**src/rtl/hazard_pkg.sv**
```systemverilog
// Shared definitions for the pipeline hazard/stall controller.
package hazard_pkg;

    // Controller state encoding
    localparam logic [0:0] RUN     = 1'b0;
    localparam logic [0:0] MD_WAIT = 1'b1;

    // Default EX-stage mul/div busy cycles after issue
    localparam int unsigned MD_LATENCY_DEFAULT = 32;

    // Hard-wired zero register; never a real producer
    localparam logic [4:0] REG_ZERO = 5'd0;

endpackage : hazard_pkg

```
**src/rtl/hazard_stall_ctrl_md_busy_timer.sv**
```systemverilog
// Mul/div occupancy countdown: loaded on issue, counts down while active.
module md_busy_timer
    import hazard_pkg::*;
#(
    parameter int unsigned LATENCY = MD_LATENCY_DEFAULT,
    parameter int unsigned CNT_W   = 8
) (
    input  logic Clock,
    input  logic Reset,
    input  logic Load,
    input  logic Active,
    output logic Busy,
    output logic Done
);

    logic [CNT_W-1:0] md_cnt;

    // Countdown register; holds at zero once the operation has finished
    always_ff @(posedge Clock) begin
        if (Reset) begin
            md_cnt <= '0;
        end else if (Load) begin
            md_cnt <= CNT_W'(LATENCY - 1);
        end else if (Active && (md_cnt != '0)) begin
            md_cnt <= md_cnt - CNT_W'(1);
        end
    end

    // Busy for the whole wait window, Done on its final cycle
    always_comb begin
        Busy = Active;
        Done = Active && (md_cnt == '0);
    end

endmodule : md_busy_timer

```
**src/rtl/hazard_stall_ctrl.sv**
```systemverilog
// Load-use / branch / mul-div hazard controller for the 5-stage pipeline.
module hazard_stall_ctrl
    import hazard_pkg::*;
#(
    parameter int unsigned MD_LATENCY = MD_LATENCY_DEFAULT,
    parameter int unsigned CNT_W      = 8,
    parameter int unsigned STAT_W     = 32
) (
    input  logic              Clock,
    input  logic              Reset,
    input  logic [4:0]        IFID_Rs,
    input  logic [4:0]        IFID_Rt,
    input  logic              IFID_UsesRt,
    input  logic              IDEX_MemRead,
    input  logic [4:0]        IDEX_DestReg,
    input  logic              Branch_Taken_ID,
    input  logic              MD_Start_ID,
    input  logic              MD_ReadHiLo_ID,
    output logic              PC_Write,
    output logic              IFID_Write,
    output logic              IFID_Flush,
    output logic              IDEX_Flush,
    output logic              MD_Issue,
    output logic              MD_Busy,
    output logic              MD_Done,
    output logic [STAT_W-1:0] Stall_Count
);

    logic [0:0] state;
    logic [0:0] state_nxt;
    logic       load_use;
    logic       md_hazard;
    logic       stall;
    logic       md_load;
    logic       tmr_busy;
    logic       tmr_done;

    // Hazard detection on the ID instruction against EX and the mul/div unit
    always_comb begin
        load_use  = IDEX_MemRead && (IDEX_DestReg != REG_ZERO) &&
                    ((IDEX_DestReg == IFID_Rs) ||
                     (IFID_UsesRt && (IDEX_DestReg == IFID_Rt)));
        md_hazard = (state == MD_WAIT) && (MD_Start_ID || MD_ReadHiLo_ID);
        stall     = load_use || md_hazard;
        md_load   = !Reset && (state == RUN) && MD_Start_ID && !stall;
    end

    md_busy_timer #(
        .LATENCY (MD_LATENCY),
        .CNT_W   (CNT_W)
    ) u_md_busy_timer (
        .Clock  (Clock),
        .Reset  (Reset),
        .Load   (md_load),
        .Active (state == MD_WAIT),
        .Busy   (tmr_busy),
        .Done   (tmr_done)
    );

    // State register
    always_ff @(posedge Clock) begin
        if (Reset) begin
            state <= RUN;
        end else begin
            state <= state_nxt;
        end
    end

    // Next-state logic: enter MD_WAIT on issue, leave after the Done cycle
    always_comb begin
        state_nxt = state;
        case (state)
            RUN:     if (md_load)  state_nxt = MD_WAIT;
            MD_WAIT: if (tmr_done) state_nxt = RUN;
            default: state_nxt = RUN;
        endcase
    end

    // Pipeline control outputs; stall wins over a taken branch
    always_comb begin
        PC_Write   = 1'b1;
        IFID_Write = 1'b1;
        IFID_Flush = 1'b0;
        IDEX_Flush = 1'b0;
        MD_Issue   = 1'b0;
        MD_Busy    = 1'b0;
        MD_Done    = 1'b0;
        if (Reset) begin
            PC_Write   = 1'b0;
            IFID_Write = 1'b0;
            IFID_Flush = 1'b1;
            IDEX_Flush = 1'b1;
        end else begin
            if (stall) begin
                PC_Write   = 1'b0;
                IFID_Write = 1'b0;
                IDEX_Flush = 1'b1;
            end else begin
                IFID_Flush = Branch_Taken_ID;
            end
            MD_Issue = md_load;
            MD_Busy  = tmr_busy;
            MD_Done  = tmr_done;
        end
    end

    // Saturating count of stall cycles since reset
    always_ff @(posedge Clock) begin
        if (Reset) begin
            Stall_Count <= '0;
        end else if (stall && (Stall_Count != '1)) begin
            Stall_Count <= Stall_Count + STAT_W'(1);
        end
    end

endmodule : hazard_stall_ctrl

```
**config.mk**
```make
export PLATFORM = asap7
export DESIGN_NAME = hazard_stall_ctrl
export DESIGN_NICKNAME = d
export VERILOG_FILES = /design/src/rtl/hazard_pkg.sv /design/src/rtl/hazard_stall_ctrl_md_busy_timer.sv /design/src/rtl/hazard_stall_ctrl.sv
export SDC_FILE = /design/constraint.sdc
export NUM_CORES = 1
export LEC_CHECK = 0
export ABC_AREA = 0
export BUFFER_PORTS_ARGS = -buffer_cell BUFx2_ASAP7_75t_R
export CELL_PAD_IN_SITES_DETAIL_PLACEMENT = 1
export CELL_PAD_IN_SITES_GLOBAL_PLACEMENT = 1
export CORE_MARGIN = 0.5
export CORE_UTILIZATION = 39
export CORNER = WC
export DETAILED_ROUTE_END_ITERATION = 12
export GPL_ROUTABILITY_DRIVEN = 0
export PLACE_DENSITY_LB_ADDON = 0.1
export SKIP_LAST_GASP = 1
export SLEW_MARGIN = 15
export SYNTH_ARGS = -nofsm -noshare
export SYNTH_HDL_FRONTEND = slang
export SYNTH_SLANG_ARGS = --single-unit
```
**constraint.sdc**
```tcl
# times in ps, capacitances in fF
create_clock -name Clock -period 657 [get_ports Clock]
set_input_delay 197.1 -clock Clock [delete_from_list [all_inputs] [get_ports Clock]]
set_output_delay 197.1 -clock Clock [all_outputs]
set_load 0.5 [all_outputs]
```
**asap7_excerpts/config.mk**
```make
# From asap7/config.mk (excerpt)
# A value set with ?= is a default, which the design's own settings replace.
export DONT_USE_CELLS          = *x1p*_ASAP7* *xp*_ASAP7*
export DONT_USE_CELLS          += SDF* ICG*
export PLACE_DENSITY ?= 0.60
export MIN_ROUTING_LAYER       ?= M2
export MIN_CLK_ROUTING_LAYER   ?= M4
export MAX_ROUTING_LAYER       ?= M7
```
**asap7_excerpts/tech.lef**
```lef
# From asap7/lef/asap7_tech_1x_201209.lef (excerpt)
LAYER M2
  TYPE ROUTING ;
  DIRECTION HORIZONTAL ;
  WIDTH 0.018 ;
  PITCH 0.045 0.036 ;
END M2
LAYER M3
  TYPE ROUTING ;
  DIRECTION VERTICAL ;
  PITCH 0.036 ;
  WIDTH 0.018 ;
END M3
LAYER M4
  TYPE ROUTING ;
  DIRECTION HORIZONTAL ;
  PITCH 0.048 ;
  WIDTH 0.024 ;
END M4
LAYER M5
  TYPE ROUTING ;
  DIRECTION VERTICAL ;
  PITCH 0.048 ;
  WIDTH 0.024 ;
END M5
LAYER M6
  TYPE ROUTING ;
  DIRECTION HORIZONTAL ;
  PITCH 0.064 ;
  WIDTH 0.032 ;
END M6
LAYER M7
  TYPE ROUTING ;
  DIRECTION VERTICAL ;
  PITCH 0.064 ;
  WIDTH 0.032 ;
  TYPE ROUTING ;
  DIRECTION VERTICAL ;
END M7
# From asap7/lef/asap7sc7p5t_28_R_1x_220121a.lef (excerpt)
SITE asap7sc7p5t
  CLASS CORE ;
  SIZE 0.054 BY 0.270 ;
END asap7sc7p5t
```
**asap7_excerpts/setRC.tcl**
```tcl
# From asap7/setRC.tcl (excerpt)
# kohm/um and fF/um, for estimates until the routed wires are extracted.
set_layer_rc -layer M2 -resistance 4.62311E-02 -capacitance 1.84542E-01
set_layer_rc -layer M3 -resistance 3.63251E-02 -capacitance 1.53955E-01
set_layer_rc -layer M4 -resistance 2.03083E-02 -capacitance 1.89434E-01
set_layer_rc -layer M5 -resistance 1.93005E-02 -capacitance 1.71593E-01
set_layer_rc -layer M6 -resistance 1.18619E-02 -capacitance 1.76146E-01
set_layer_rc -layer M7 -resistance 1.25311E-02 -capacitance 1.47030E-01
set_wire_rc -signal -resistance 3.23151E-02 -capacitance 1.73323E-01
set_wire_rc -clock -resistance 5.13971E-02 -capacitance 1.44549E-01
```
**asap7_excerpts/cells.lib**
```liberty
/* An excerpt, not the whole library; the values are those that the flow read. Cells: for some kinds
   of gate, the type with the most instances after synthesis (run 1). Some cells of the worst setup
   path after synthesis (run 1) are included. Delay tables are given for some arcs of that path, cut
   to the rows and columns near its slews and loads. Of an arc's conditions, only those that set its
   delay on the path are kept. Units and nominal conditions, the same in each file, are given once.
   Everything else is left out. */
/* asap7/lib/NLDM/asap7sc7p5t_AO_RVT_SS_nldm_211120.lib.gz */
library (asap7sc7p5t_AO_RVT_SS_nldm_211120) {
  delay_model : table_lookup;
  capacitive_load_unit (1,ff);
  leakage_power_unit : "1pW";
  time_unit : "1ps";
  voltage_unit : "1V";
  nom_temperature : 100;
  nom_voltage : 0.63;
  operating_conditions (PVT_0P63V_100C) {
    process : 1;
    temperature : 100;
    voltage : 0.63;
  }
  lu_table_template (delay_template_7x7_x1) {
    variable_1 : input_net_transition;
    variable_2 : total_output_net_capacitance;
  }
  cell (AO21x1_ASAP7_75t_R) {
    area : 0.08748;
    pin (Y) {
      direction : output;
      function : "(A1 * A2) + (B)";
      timing () {
        related_pin : "A2";
        timing_sense : positive_unate;
        timing_type : combinational;
        cell_fall (delay_template_7x7_x1) {
          index_1 ("20, 40");
          index_2 ("0.72, 1.44, 2.88");
          values ( \
            "32.7014, 37.2763, 45.1823", \
            "38.4522, 42.9665, 50.8931" \
          );
        }
      }
    }
    pin (A1) {
      direction : input;
      capacitance : 0.514506;
    }
    pin (A2) {
      direction : input;
      capacitance : 0.528252;
    }
    pin (B) {
      direction : input;
      capacitance : 0.529141;
    }
  }
}
/* asap7/lib/NLDM/asap7sc7p5t_INVBUF_RVT_SS_nldm_220122.lib.gz */
library (asap7sc7p5t_INVBUF_RVT_SS_nldm_211120) {
  lu_table_template (delay_template_7x7_x1) {
    variable_1 : input_net_transition;
    variable_2 : total_output_net_capacitance;
  }
  cell (INVx1_ASAP7_75t_R) {
    area : 0.04374;
    leakage_power () {
      value : 707.158;
    }
    pin (Y) {
      direction : output;
      function : "!A";
      timing () {
        related_pin : "A";
        timing_sense : negative_unate;
        timing_type : combinational;
        cell_rise (delay_template_7x7_x1) {
          index_1 ("40, 80, 160");
          index_2 ("0.72, 1.44");
          values ( \
            "20.1677, 26.8262", \
            "26.7299, 36.0015", \
            "35.0102, 47.861" \
          );
        }
      }
    }
    pin (A) {
      direction : input;
      capacitance : 0.578766;
    }
  }
}
/* asap7/lib/NLDM/asap7sc7p5t_SEQ_RVT_SS_nldm_220123.lib */
library (asap7sc7p5t_SEQ_RVT_SS_nldm_220123) {
  cell (DFFHQNx1_ASAP7_75t_R) {
    area : 0.2916;
    leakage_power () {
      value : 3148.24;
    }
    pin (QN) {
      direction : output;
      function : "IQN";
    }
    pin (CLK) {
      direction : input;
      capacitance : 0.446638;
    }
    pin (D) {
      direction : input;
      capacitance : 0.524726;
    }
    ff (IQN,IQNN) {
      clocked_on : "CLK";
      next_state : "!D";
    }
  }
}
/* asap7/lib/NLDM/asap7sc7p5t_SIMPLE_RVT_SS_nldm_211120.lib.gz */
library (asap7sc7p5t_SIMPLE_RVT_SS_nldm_211120) {
  lu_table_template (delay_template_7x7_x1) {
    variable_1 : input_net_transition;
    variable_2 : total_output_net_capacitance;
  }
  cell (AND3x1_ASAP7_75t_R) {
    area : 0.08748;
    leakage_power () {
      value : 1507.8;
    }
    pin (Y) {
      direction : output;
      function : "(A * B * C)";
    }
    pin (A) {
      direction : input;
      capacitance : 0.548668;
    }
    pin (B) {
      direction : input;
      capacitance : 0.511133;
    }
    pin (C) {
      direction : input;
      capacitance : 0.510343;
    }
  }
  cell (OR4x1_ASAP7_75t_R) {
    area : 0.10206;
    leakage_power () {
      value : 1032.95;
    }
    pin (Y) {
      direction : output;
      function : "(A) + (B) + (C) + (D)";
      timing () {
        related_pin : "D";
        timing_sense : positive_unate;
        timing_type : combinational;
        cell_fall (delay_template_7x7_x1) {
          index_1 ("10, 20, 40");
          index_2 ("0.72, 1.44, 2.88");
          values ( \
            "57.9101, 64.2198, 74.318", \
            "59.705, 66.0229, 76.118", \
            "62.8918, 69.2171, 79.3043" \
          );
        }
      }
    }
    pin (A) {
      direction : input;
      capacitance : 0.553988;
    }
    pin (B) {
      direction : input;
      capacitance : 0.50988;
    }
    pin (C) {
      direction : input;
      capacitance : 0.505853;
    }
    pin (D) {
      direction : input;
      capacitance : 0.524946;
    }
  }
  cell (XNOR2x2_ASAP7_75t_R) {
    area : 0.16038;
    leakage_power () {
      value : 3279.96;
    }
    pin (Y) {
      direction : output;
      function : "(A * B) + (!A * !B)";
      timing () {
        related_pin : "B";
        timing_sense : negative_unate;
        timing_type : combinational;
        when : "!A";
        cell_fall (delay_template_7x7_x1) {
          index_1 ("5, 10");
          index_2 ("1.44, 2.88, 5.76");
          values ( \
            "51.3078, 56.915, 65.9731", \
            "52.9318, 58.5412, 67.5719" \
          );
        }
      }
    }
    pin (A) {
      direction : input;
      capacitance : 0.902191;
    }
    pin (B) {
      direction : input;
      capacitance : 0.858791;
    }
  }
}
```
======== Use of the excerpt's cells after synthesis (run 1) ========
instances and area
  library cell                   count  area (um^2)
  DFFHQNx1                       41     11.956
  INVx1                          41     1.793
  XNOR2x2                        15     2.406
  OR4x1                          14     1.429
  AND3x1                         14     1.225
  AO21x1                         13     1.137
  types not in the excerpt (31)  133    15.003
  all cells                      271    34.948

======== Slew, load and delay along the worst setup path after synthesis (run 1) ========
OpenSTA, ideal clock, no wires.
launch
  kind .................................... input -> output
  arrival at the input port ............... 197.1 ps
arcs
  library cell  arc      transitions   input slew (ps)  load capacitance (fF)  arc delay (ps)
  XNOR2x2       B to Y   rise to fall  0.0              0.46                   45.9
  AND5x1        E to Y   fall to fall  14.0             0.98                   38.8
  AO21x1        B to Y   fall to fall  16.8             1.41                   38.6
  AO21x1        A2 to Y  fall to fall  21.9             0.52                   32.0
  OR4x1         D to Y   fall to fall  13.4             0.51                   56.7
  BUFx2         A to Y   fall to fall  20.3             7.78                   50.7
  INVx1         A to Y   fall to rise  45.2             0.50                   18.9
at the end point
  arrival ................................. 478.6 ps
  required time ........................... 459.9 ps
  path slack .............................. -18.7 ps

==> flow_summary.json, run 1 <==
{
  "outcome": "finished, violations left",
  "violations": "negative setup slack",
  "drt_drc_violations_left": 0,
  "hold_viol": 0,
  "synth.lib_cells_used.distinct": 37,
  "cts_htree_levels": 2,
  "m2_length_um": 301,
  "grt_setup_unrepaired": "yes",
  "vias": 2598,
  "routed_wl_um": 701,
  "seq_area_frac_synth_pct": 34.21,
  "grt_pass1_vias": 2674,
  "power_frac_seq_pct": 45.8,
  "antenna_left": 0,
  "port-buffer-count": 60,
  "powerDensity_nw_per_um2": 3597,
  "timing.final.crit_period_ps": 683.3,
  "synthesis.instances": 271,
  "wl_m4_um": 32,
  "final-setup-viol-count": 4,
  "holdWs_ps": 82.37,
  "p_leak_nw": 540.8,
  "cp_max_fo": 3,
  "power.total_mw": 0.1514,
  "switching_power_mw": 0.04325,
  "m3RoutedLength_um": 334,
  "crit_path_start_kind": "primary input",
  "skew_ps": 9.634,
  "post_route_cells_drive_above_1_share_pct": 41.74,
  "core_um2": 86.26,
  "detailedPlacementHpwl_um": 525.3,
  "clk_pin_slew_ps": 65,
  "grt_util_all_layers_pct": 8.003,
  "largest_net_degree_at_the_start_of_global_routing": 28,
  "postSynth.asyncResetShare_pct": 0,
  "site_row_count": 34,
  "layout.cells.most_common_list": "67 x BUFx2, 41 x DFFHQNx1, 40 x INVx1, 15 x XNOR2x2",
  "die_w_um": 10.47,
  "power.share.clock_pct": 27.1,
  "clkSinkCount": 41,
  "syn-cell-area_um2": 34.95,
  "final_common_cell": "BUFx2",
  "slew_violations": 0,
  "yosys_warnings": 1,
  "timing.final.crit_share_pct": 104.0,
  "power.internal_mw": 0.1076,
  "number_of_ports_placed_on_the_die_boundary": 61,
  "antenna-diode-count": 0,
  "vdd.ir_drop.worst_mv": 1.418,
  "worstSetupPathType": "in -> out",
  "die_height_um": 10.47,
  "clkLatencyLatePin_ps": 84,
  "dpl_cell_area_um2": 39.92,
  "worst_hold_check_path_type": "reg -> reg",
  "nNetsFinal": 354,
  "drtPass1Iterations": 2,
  "placement.setup.worst_slack_ps": -42.13,
  "globalRouteOverflowTotal": 0,
  "max_cap_violations": 0,
  "worst_slew_pin_slew_ps": 168.6,
  "dieArea_um2": 109.5,
  "synth_nets": 293,
  "worst_setup_slack_final_ps": -26.34,
  "worstPathArrival_ps": 486,
  "synth-seq-cells": 41,
  "initialDrtViolationCount": 52,
  "slew_headroom_pct": 47.30,
  "tritoncts": "done",
  "wirelength_per_cell_um": 1.748,
  "max-clock-path-buffers": 2,
  "viasPerCell": 6.479,
  "cts_inserted_buffers": 5,
  "switching_part_of_the_total_power_pct": 28.57,
  "layout.cell_area.non_filler_um2": 42.09,
  "cp-end-kind": "output port",
  "avgSynthCellArea_um2": 0.1290,
  "initial_cell_density_of_the_core_pct": 40.52,
  "ys.flop_type": "DFFHQNx1",
  "grt_pass1_wl_um": 1157,
  "area_growth_pct": 20.44,
  "cts-hold-fix-buffers": 0,
  "comb_power_share_pct": 27.2,
  "required_ps": 460,
  "fmax_ghz": 1.463,
  "cts_root_buf": "BUFx2",
  "final_core_util_pct": 48.80
}
==> power by group through the flow <==
stage                     Clock [mW]  Combinational [mW]  Sequential [mW]
final                         0.0410              0.0411           0.0693
after global routing          0.0430              0.0431           0.0698
after CTS                     0.0416              0.0407           0.0694
after detailed placement           0              0.0389           0.0720
after global placement             0              0.0387           0.0719
after floorplan                    0              0.0345           0.0714
==> worst max-delay path: stages <==
cell and delay, ps:
BUFx12f 17, XNOR2x2 51, AND5x2 46, AO21x1 37, AO21x1 33, OR4x1 66
INVx2 15, BUFx3 24
==> what timing repair did <==
item	4_1_cts	5_1_grt
setup endpoints to repair	3	5
endpoints found under the hold margin	0	0
resized for setup	22	3
pin swaps	9	10
setup buffers	3	1
==> kinds of logic after synthesis <==
kind of cell / count (synthesis) / synth area share, %
AND/OR/NAND/NOR: 90 / 25.32
AO/OA/AOI/OAI: 62 / 21.19
buffers and inverters: 60 / 11.01
flip-flops: 41 / 34.21
XOR/XNOR: 18 / 8.260
==> sequential cells by signal (all words and copies together) (netlist names) <==
name / cells
u_md_busy_timer.md_cnt: 8
Stall_Count: 32
state: 1
==> Yosys cell counts (7+ instances only) <==
master | n | area share (%)
DFFHQNx1 | 41 | 34
INVx1 | 41 | 5.1
XNOR2x2 | 15 | 6.9
AND3x1 | 14 | 3.5
OR4x1 | 14 | 4.1
AO21x1 | 13 | 3.3
NOR2x1 | 13 | 3.3
OAI21x1 | 12 | 4.0
OA21x2 | 11 | 3.2
AOI21x1 | 9 | 3.0
OR3x1 | 9 | 2.3
BUFx6f | 8 | 3.3
BUFx2 | 7 | 1.5
==> stage by stage <==
| step | cells | TNS (ps) |
|---|---|---|
| floorplan | 271 | 0 |
| global placement | 389 | -68.48 |
| detailed placement | 389 | -74.87 |
| CTS | 400 | -86.05 |
| global route | 401 | -127.4 |
| finish | 401 | -78.87 |
==> final cells by class <==
| class | count | area (µm²) |
|---|---|---|
| tap | 68 | 1.983 |
| timing repair buffer | 73 | 6.036 |
| fill | 598 | 44.16 |
| sequential | 41 | 11.96 |
| multi-input combinational | 170 | 19.32 |
| clock buffer | 7 | 0.9185 |
| inverter | 41 | 1.808 |
| clock inverter | 1 | 0.07290 |
==> final timing paths <==
kind,slack (ps),end,cells after the start,startpoint
setup / recovery,-26,MD_Issue,8,IDEX_DestReg[4]
hold / removal,82,Stall_Count[12],1,Stall_Count[12]
setup reg to reg,91,Stall_Count[3],7,Stall_Count[5]
hold reg to reg,82,Stall_Count[12],1,Stall_Count[12]
==> per-layer routing <==
layer / up-vias / global-route usage [%] / part of all wire (%)
M7: - / 0 / 0
M6: 0 / 0 / 0
M5: 0 / 2.823 / 4.7
M4: 47 / 2.061 / 4.6
M3: 100 / 16.13 / 48
M2: 1394 / 17.93 / 43
M1: 1057 / - / -
(Power assumes the default switching activity.)
==> run 2, diff against run 1 <==
==> constraint.sdc (replaced) <==
# times in ps, capacitances in fF
create_clock -name Clock -period 657 [get_ports Clock]
set_input_delay 65.7 -clock Clock [delete_from_list [all_inputs] [get_ports Clock]]
set_output_delay 65.7 -clock Clock [all_outputs]
set_load 0.5 [all_outputs]
==> run 2 against run 1 <==
  * The flow now finishes without violations
  * Global-route usage rose by 0.16 points
  * First-iteration DRC count rose by 15%
  * Utilization fell by 2.3 points
  * Non-clock buffer count fell by 10
  * Via count fell by 1.8%
  * Count of clock-buffer cells in the layout did not move
  * Wire length fell by 0.86%
==> flow_summary.json, run 2 (synthesis gave the netlist of run 1 again) <==
{
  "wl_m4_um": 34,
  "final_common_cell": "BUFx2",
  "top_regs": "Stall_Count (32), u_md_busy_timer.md_cnt (8), state (1)",
  "vdd.ir_drop.worst_mv": 1.076,
  "initial_cell_density_of_the_core_pct": 40.52,
  "cts_htree_levels": 2,
  "slew_violations": 0,
  "antenna-diode-count": 0,
  "crit_path_start_kind": "flop",
  "worstReg2RegEnd": "Stall_Count[11]",
  "powerDensity_nw_per_um2": 3406,
  "antenna_left": 0,
  "port-buffer-count": 60,
  "final_core_util_pct": 46.48,
  "cts_inserted_buffers": 5,
  "viasPerCell": 6.527,
  "layout.cells.most_common_list": "69 x BUFx2, 41 x DFFHQNx1, 41 x INVx1, 15 x XNOR2x2",
  "post-place-cells": 383,
  "setup_total_negative_slack_ps": 0,
  "p_leak_nw": 499.8,
  "cells_along_the_critical_path": "OR5x1 > OR4x1 > OA31x2 > NAND2x2 > OR5x1 > AND3x1",
  "clkSinkCount": 41,
  "cp_slowest_stage_delay_ps": 119,
  "cts_root_buf": "BUFx2",
  "grt_pass1_wl_um": 1173,
  "cts-resized-gates": 0,
  "largest_register_ffs": 32,
  "required_ps": 719,
  "fmax_ghz": 1.747,
  "post_route_cells_drive_above_1_share_pct": 39.32,
  "die_height_um": 10.47,
  "whs_endpoint": "state",
  "nFillCells": 604,
  "timing.final.crit_share_pct": 87.12,
  "final-instance-count-excl-fill": 391,
  "slew_headroom_pct": 42.28,
  "cp_common_cell": "OR5x1",
  "min-delay-start": "MD_Start_ID",
  "min_path_cells": 2,
  "clkLatencyLatePin_ps": 82,
  "clk_pin_slew_ps": 60,
  "number_of_ports_placed_on_the_die_boundary": 61,
  "skew_ps": 7.642,
  "worst_hold_check_path_type": "in -> reg",
  "cp_max_fo": 27,
  "drt_drc_violations_left": 0,
  "m3RoutedLength_um": 331,
  "worst_slew_pin_slew_ps": 184.7,
  "holdWs_ps": 15.75,
  "routed_wl_um": 695,
  "cp-end-kind": "flop",
  "source_of_the_worst_register_to_register_timing_path": "Stall_Count[0]",
  "max_cap_violations": 0,
  "largest_net_degree_at_the_start_of_global_routing": 28,
  "timing.reg2reg.setup_slack_ps": 85,
  "wirelength_per_cell_um": 1.777,
  "core_um2": 86.26,
  "globalRouteOverflowTotal": 0,
  "power.total_mw": 0.1366,
  "tritoncts": "done",
  "hold_viol": 0,
  "die_w_um": 10.47,
  "max-clock-path-buffers": 2,
  "cts.repair_timing.setup_buffer_count": 0,
  "dieArea_um2": 109.5,
  "area_growth_pct": 14.73,
  "largest-register": "Stall_Count",
  "final-setup-viol-count": 0,
  "grt_util_all_layers_pct": 8.163,
  "nNetsFinal": 344,
  "site_row_count": 34,
  "outcome": "finished, final reports clean",
  "worst_reg2reg_path_depth": 6,
  "slowest_library_cell_on_the_worst_path": "DFFHQNx1",
  "worstPathArrival_ps": 634,
  "timing.final.crit_period_ps": 572.4,
  "cts-hold-fix-buffers": 0,
  "worstSetupPathType": "reg -> reg",
  "detailedPlacementHpwl_um": 527.8,
  "grt_pass1_vias": 2667,
  "grt_setup_unrepaired": "no",
  "drtPass1Iterations": 2,
  "vias": 2552,
  "m2_length_um": 302,
  "initialDrtViolationCount": 60
}
-- run 2: changes by cell type in the layout (fill, tap and decap cells not counted), sizes merged --
cell	before	now
BUF	80	70
-- run 2: routing by layer --
| layer | GRT usage [%] | share of wire (%) | up-vias |
|---|---|---|---|
| M1 | - | - | 1037 |
| M2 | 18.83 | 43 | 1361 |
| M3 | 16.19 | 48 | 107 |
| M4 | 2.319 | 4.9 | 47 |
| M5 | 2.442 | 3.6 | 0 |
| M6 | 0 | 0 | 0 |
| M7 | 0 | 0 | - |
-- run 2: report_power, final --
| part | switching, mW | internal [mW] |
|---|---|---|
| clock network | 0.0195 | 0.00995 |
| registers | 0.00450 | 0.0649 |
| logic | 0.0180 | 0.0192 |
-- run 2: final cells by class --
type | instances | area, µm² | share of cell area (%)
multi-input cells | 170 | 19.14 | 47.75
inverters | 41 | 1.793 | 4.473
well taps | 68 | 1.983 | 4.945
flip-flops and latches | 41 | 11.96 | 29.82
clock inverters | 1 | 0.07290 | 0.1818
repair buffers | 63 | 4.593 | 11.45
clock buffers | 7 | 0.5540 | 1.382
-- run 2: worst max-delay path by stage --
stage              startpoint               to  slack, ps  depth (start not counted)
6_report       Stall_Count[0]  Stall_Count[11]         85                          6
5_1_grt        Stall_Count[0]  Stall_Count[11]         64                          6
4_1_cts        Stall_Count[0]  Stall_Count[11]         84                          6
3_5_place_dp   Stall_Count[0]  Stall_Count[11]         94                          6
3_3_place_gp   Stall_Count[0]  Stall_Count[11]        102                          6
2_1_floorplan  Stall_Count[0]  Stall_Count[26]        137                          9
-- run 2: critical path, delay by kind of cell, from the launching register on --
| family | cells | cell delay [ps] |
|---|---|---|
| and+or+nand+nor | 5 | 372 |
| DFF | 1 | 119 |
| AOI/OAI and AO/OA | 1 | 57 |
-- run 2: per-stage QoR --
| stage | setup WS, ps | cell area [µm²] |
|---|---|---|
| global placement | 101.9 | 39.47 |
| finish | 84.64 | 40.10 |
| floorplan | 136.6 | 34.95 |
| detailed placement | 93.72 | 39.47 |
| global route | 64.25 | 40.10 |
| CTS | 83.55 | 40.10 |
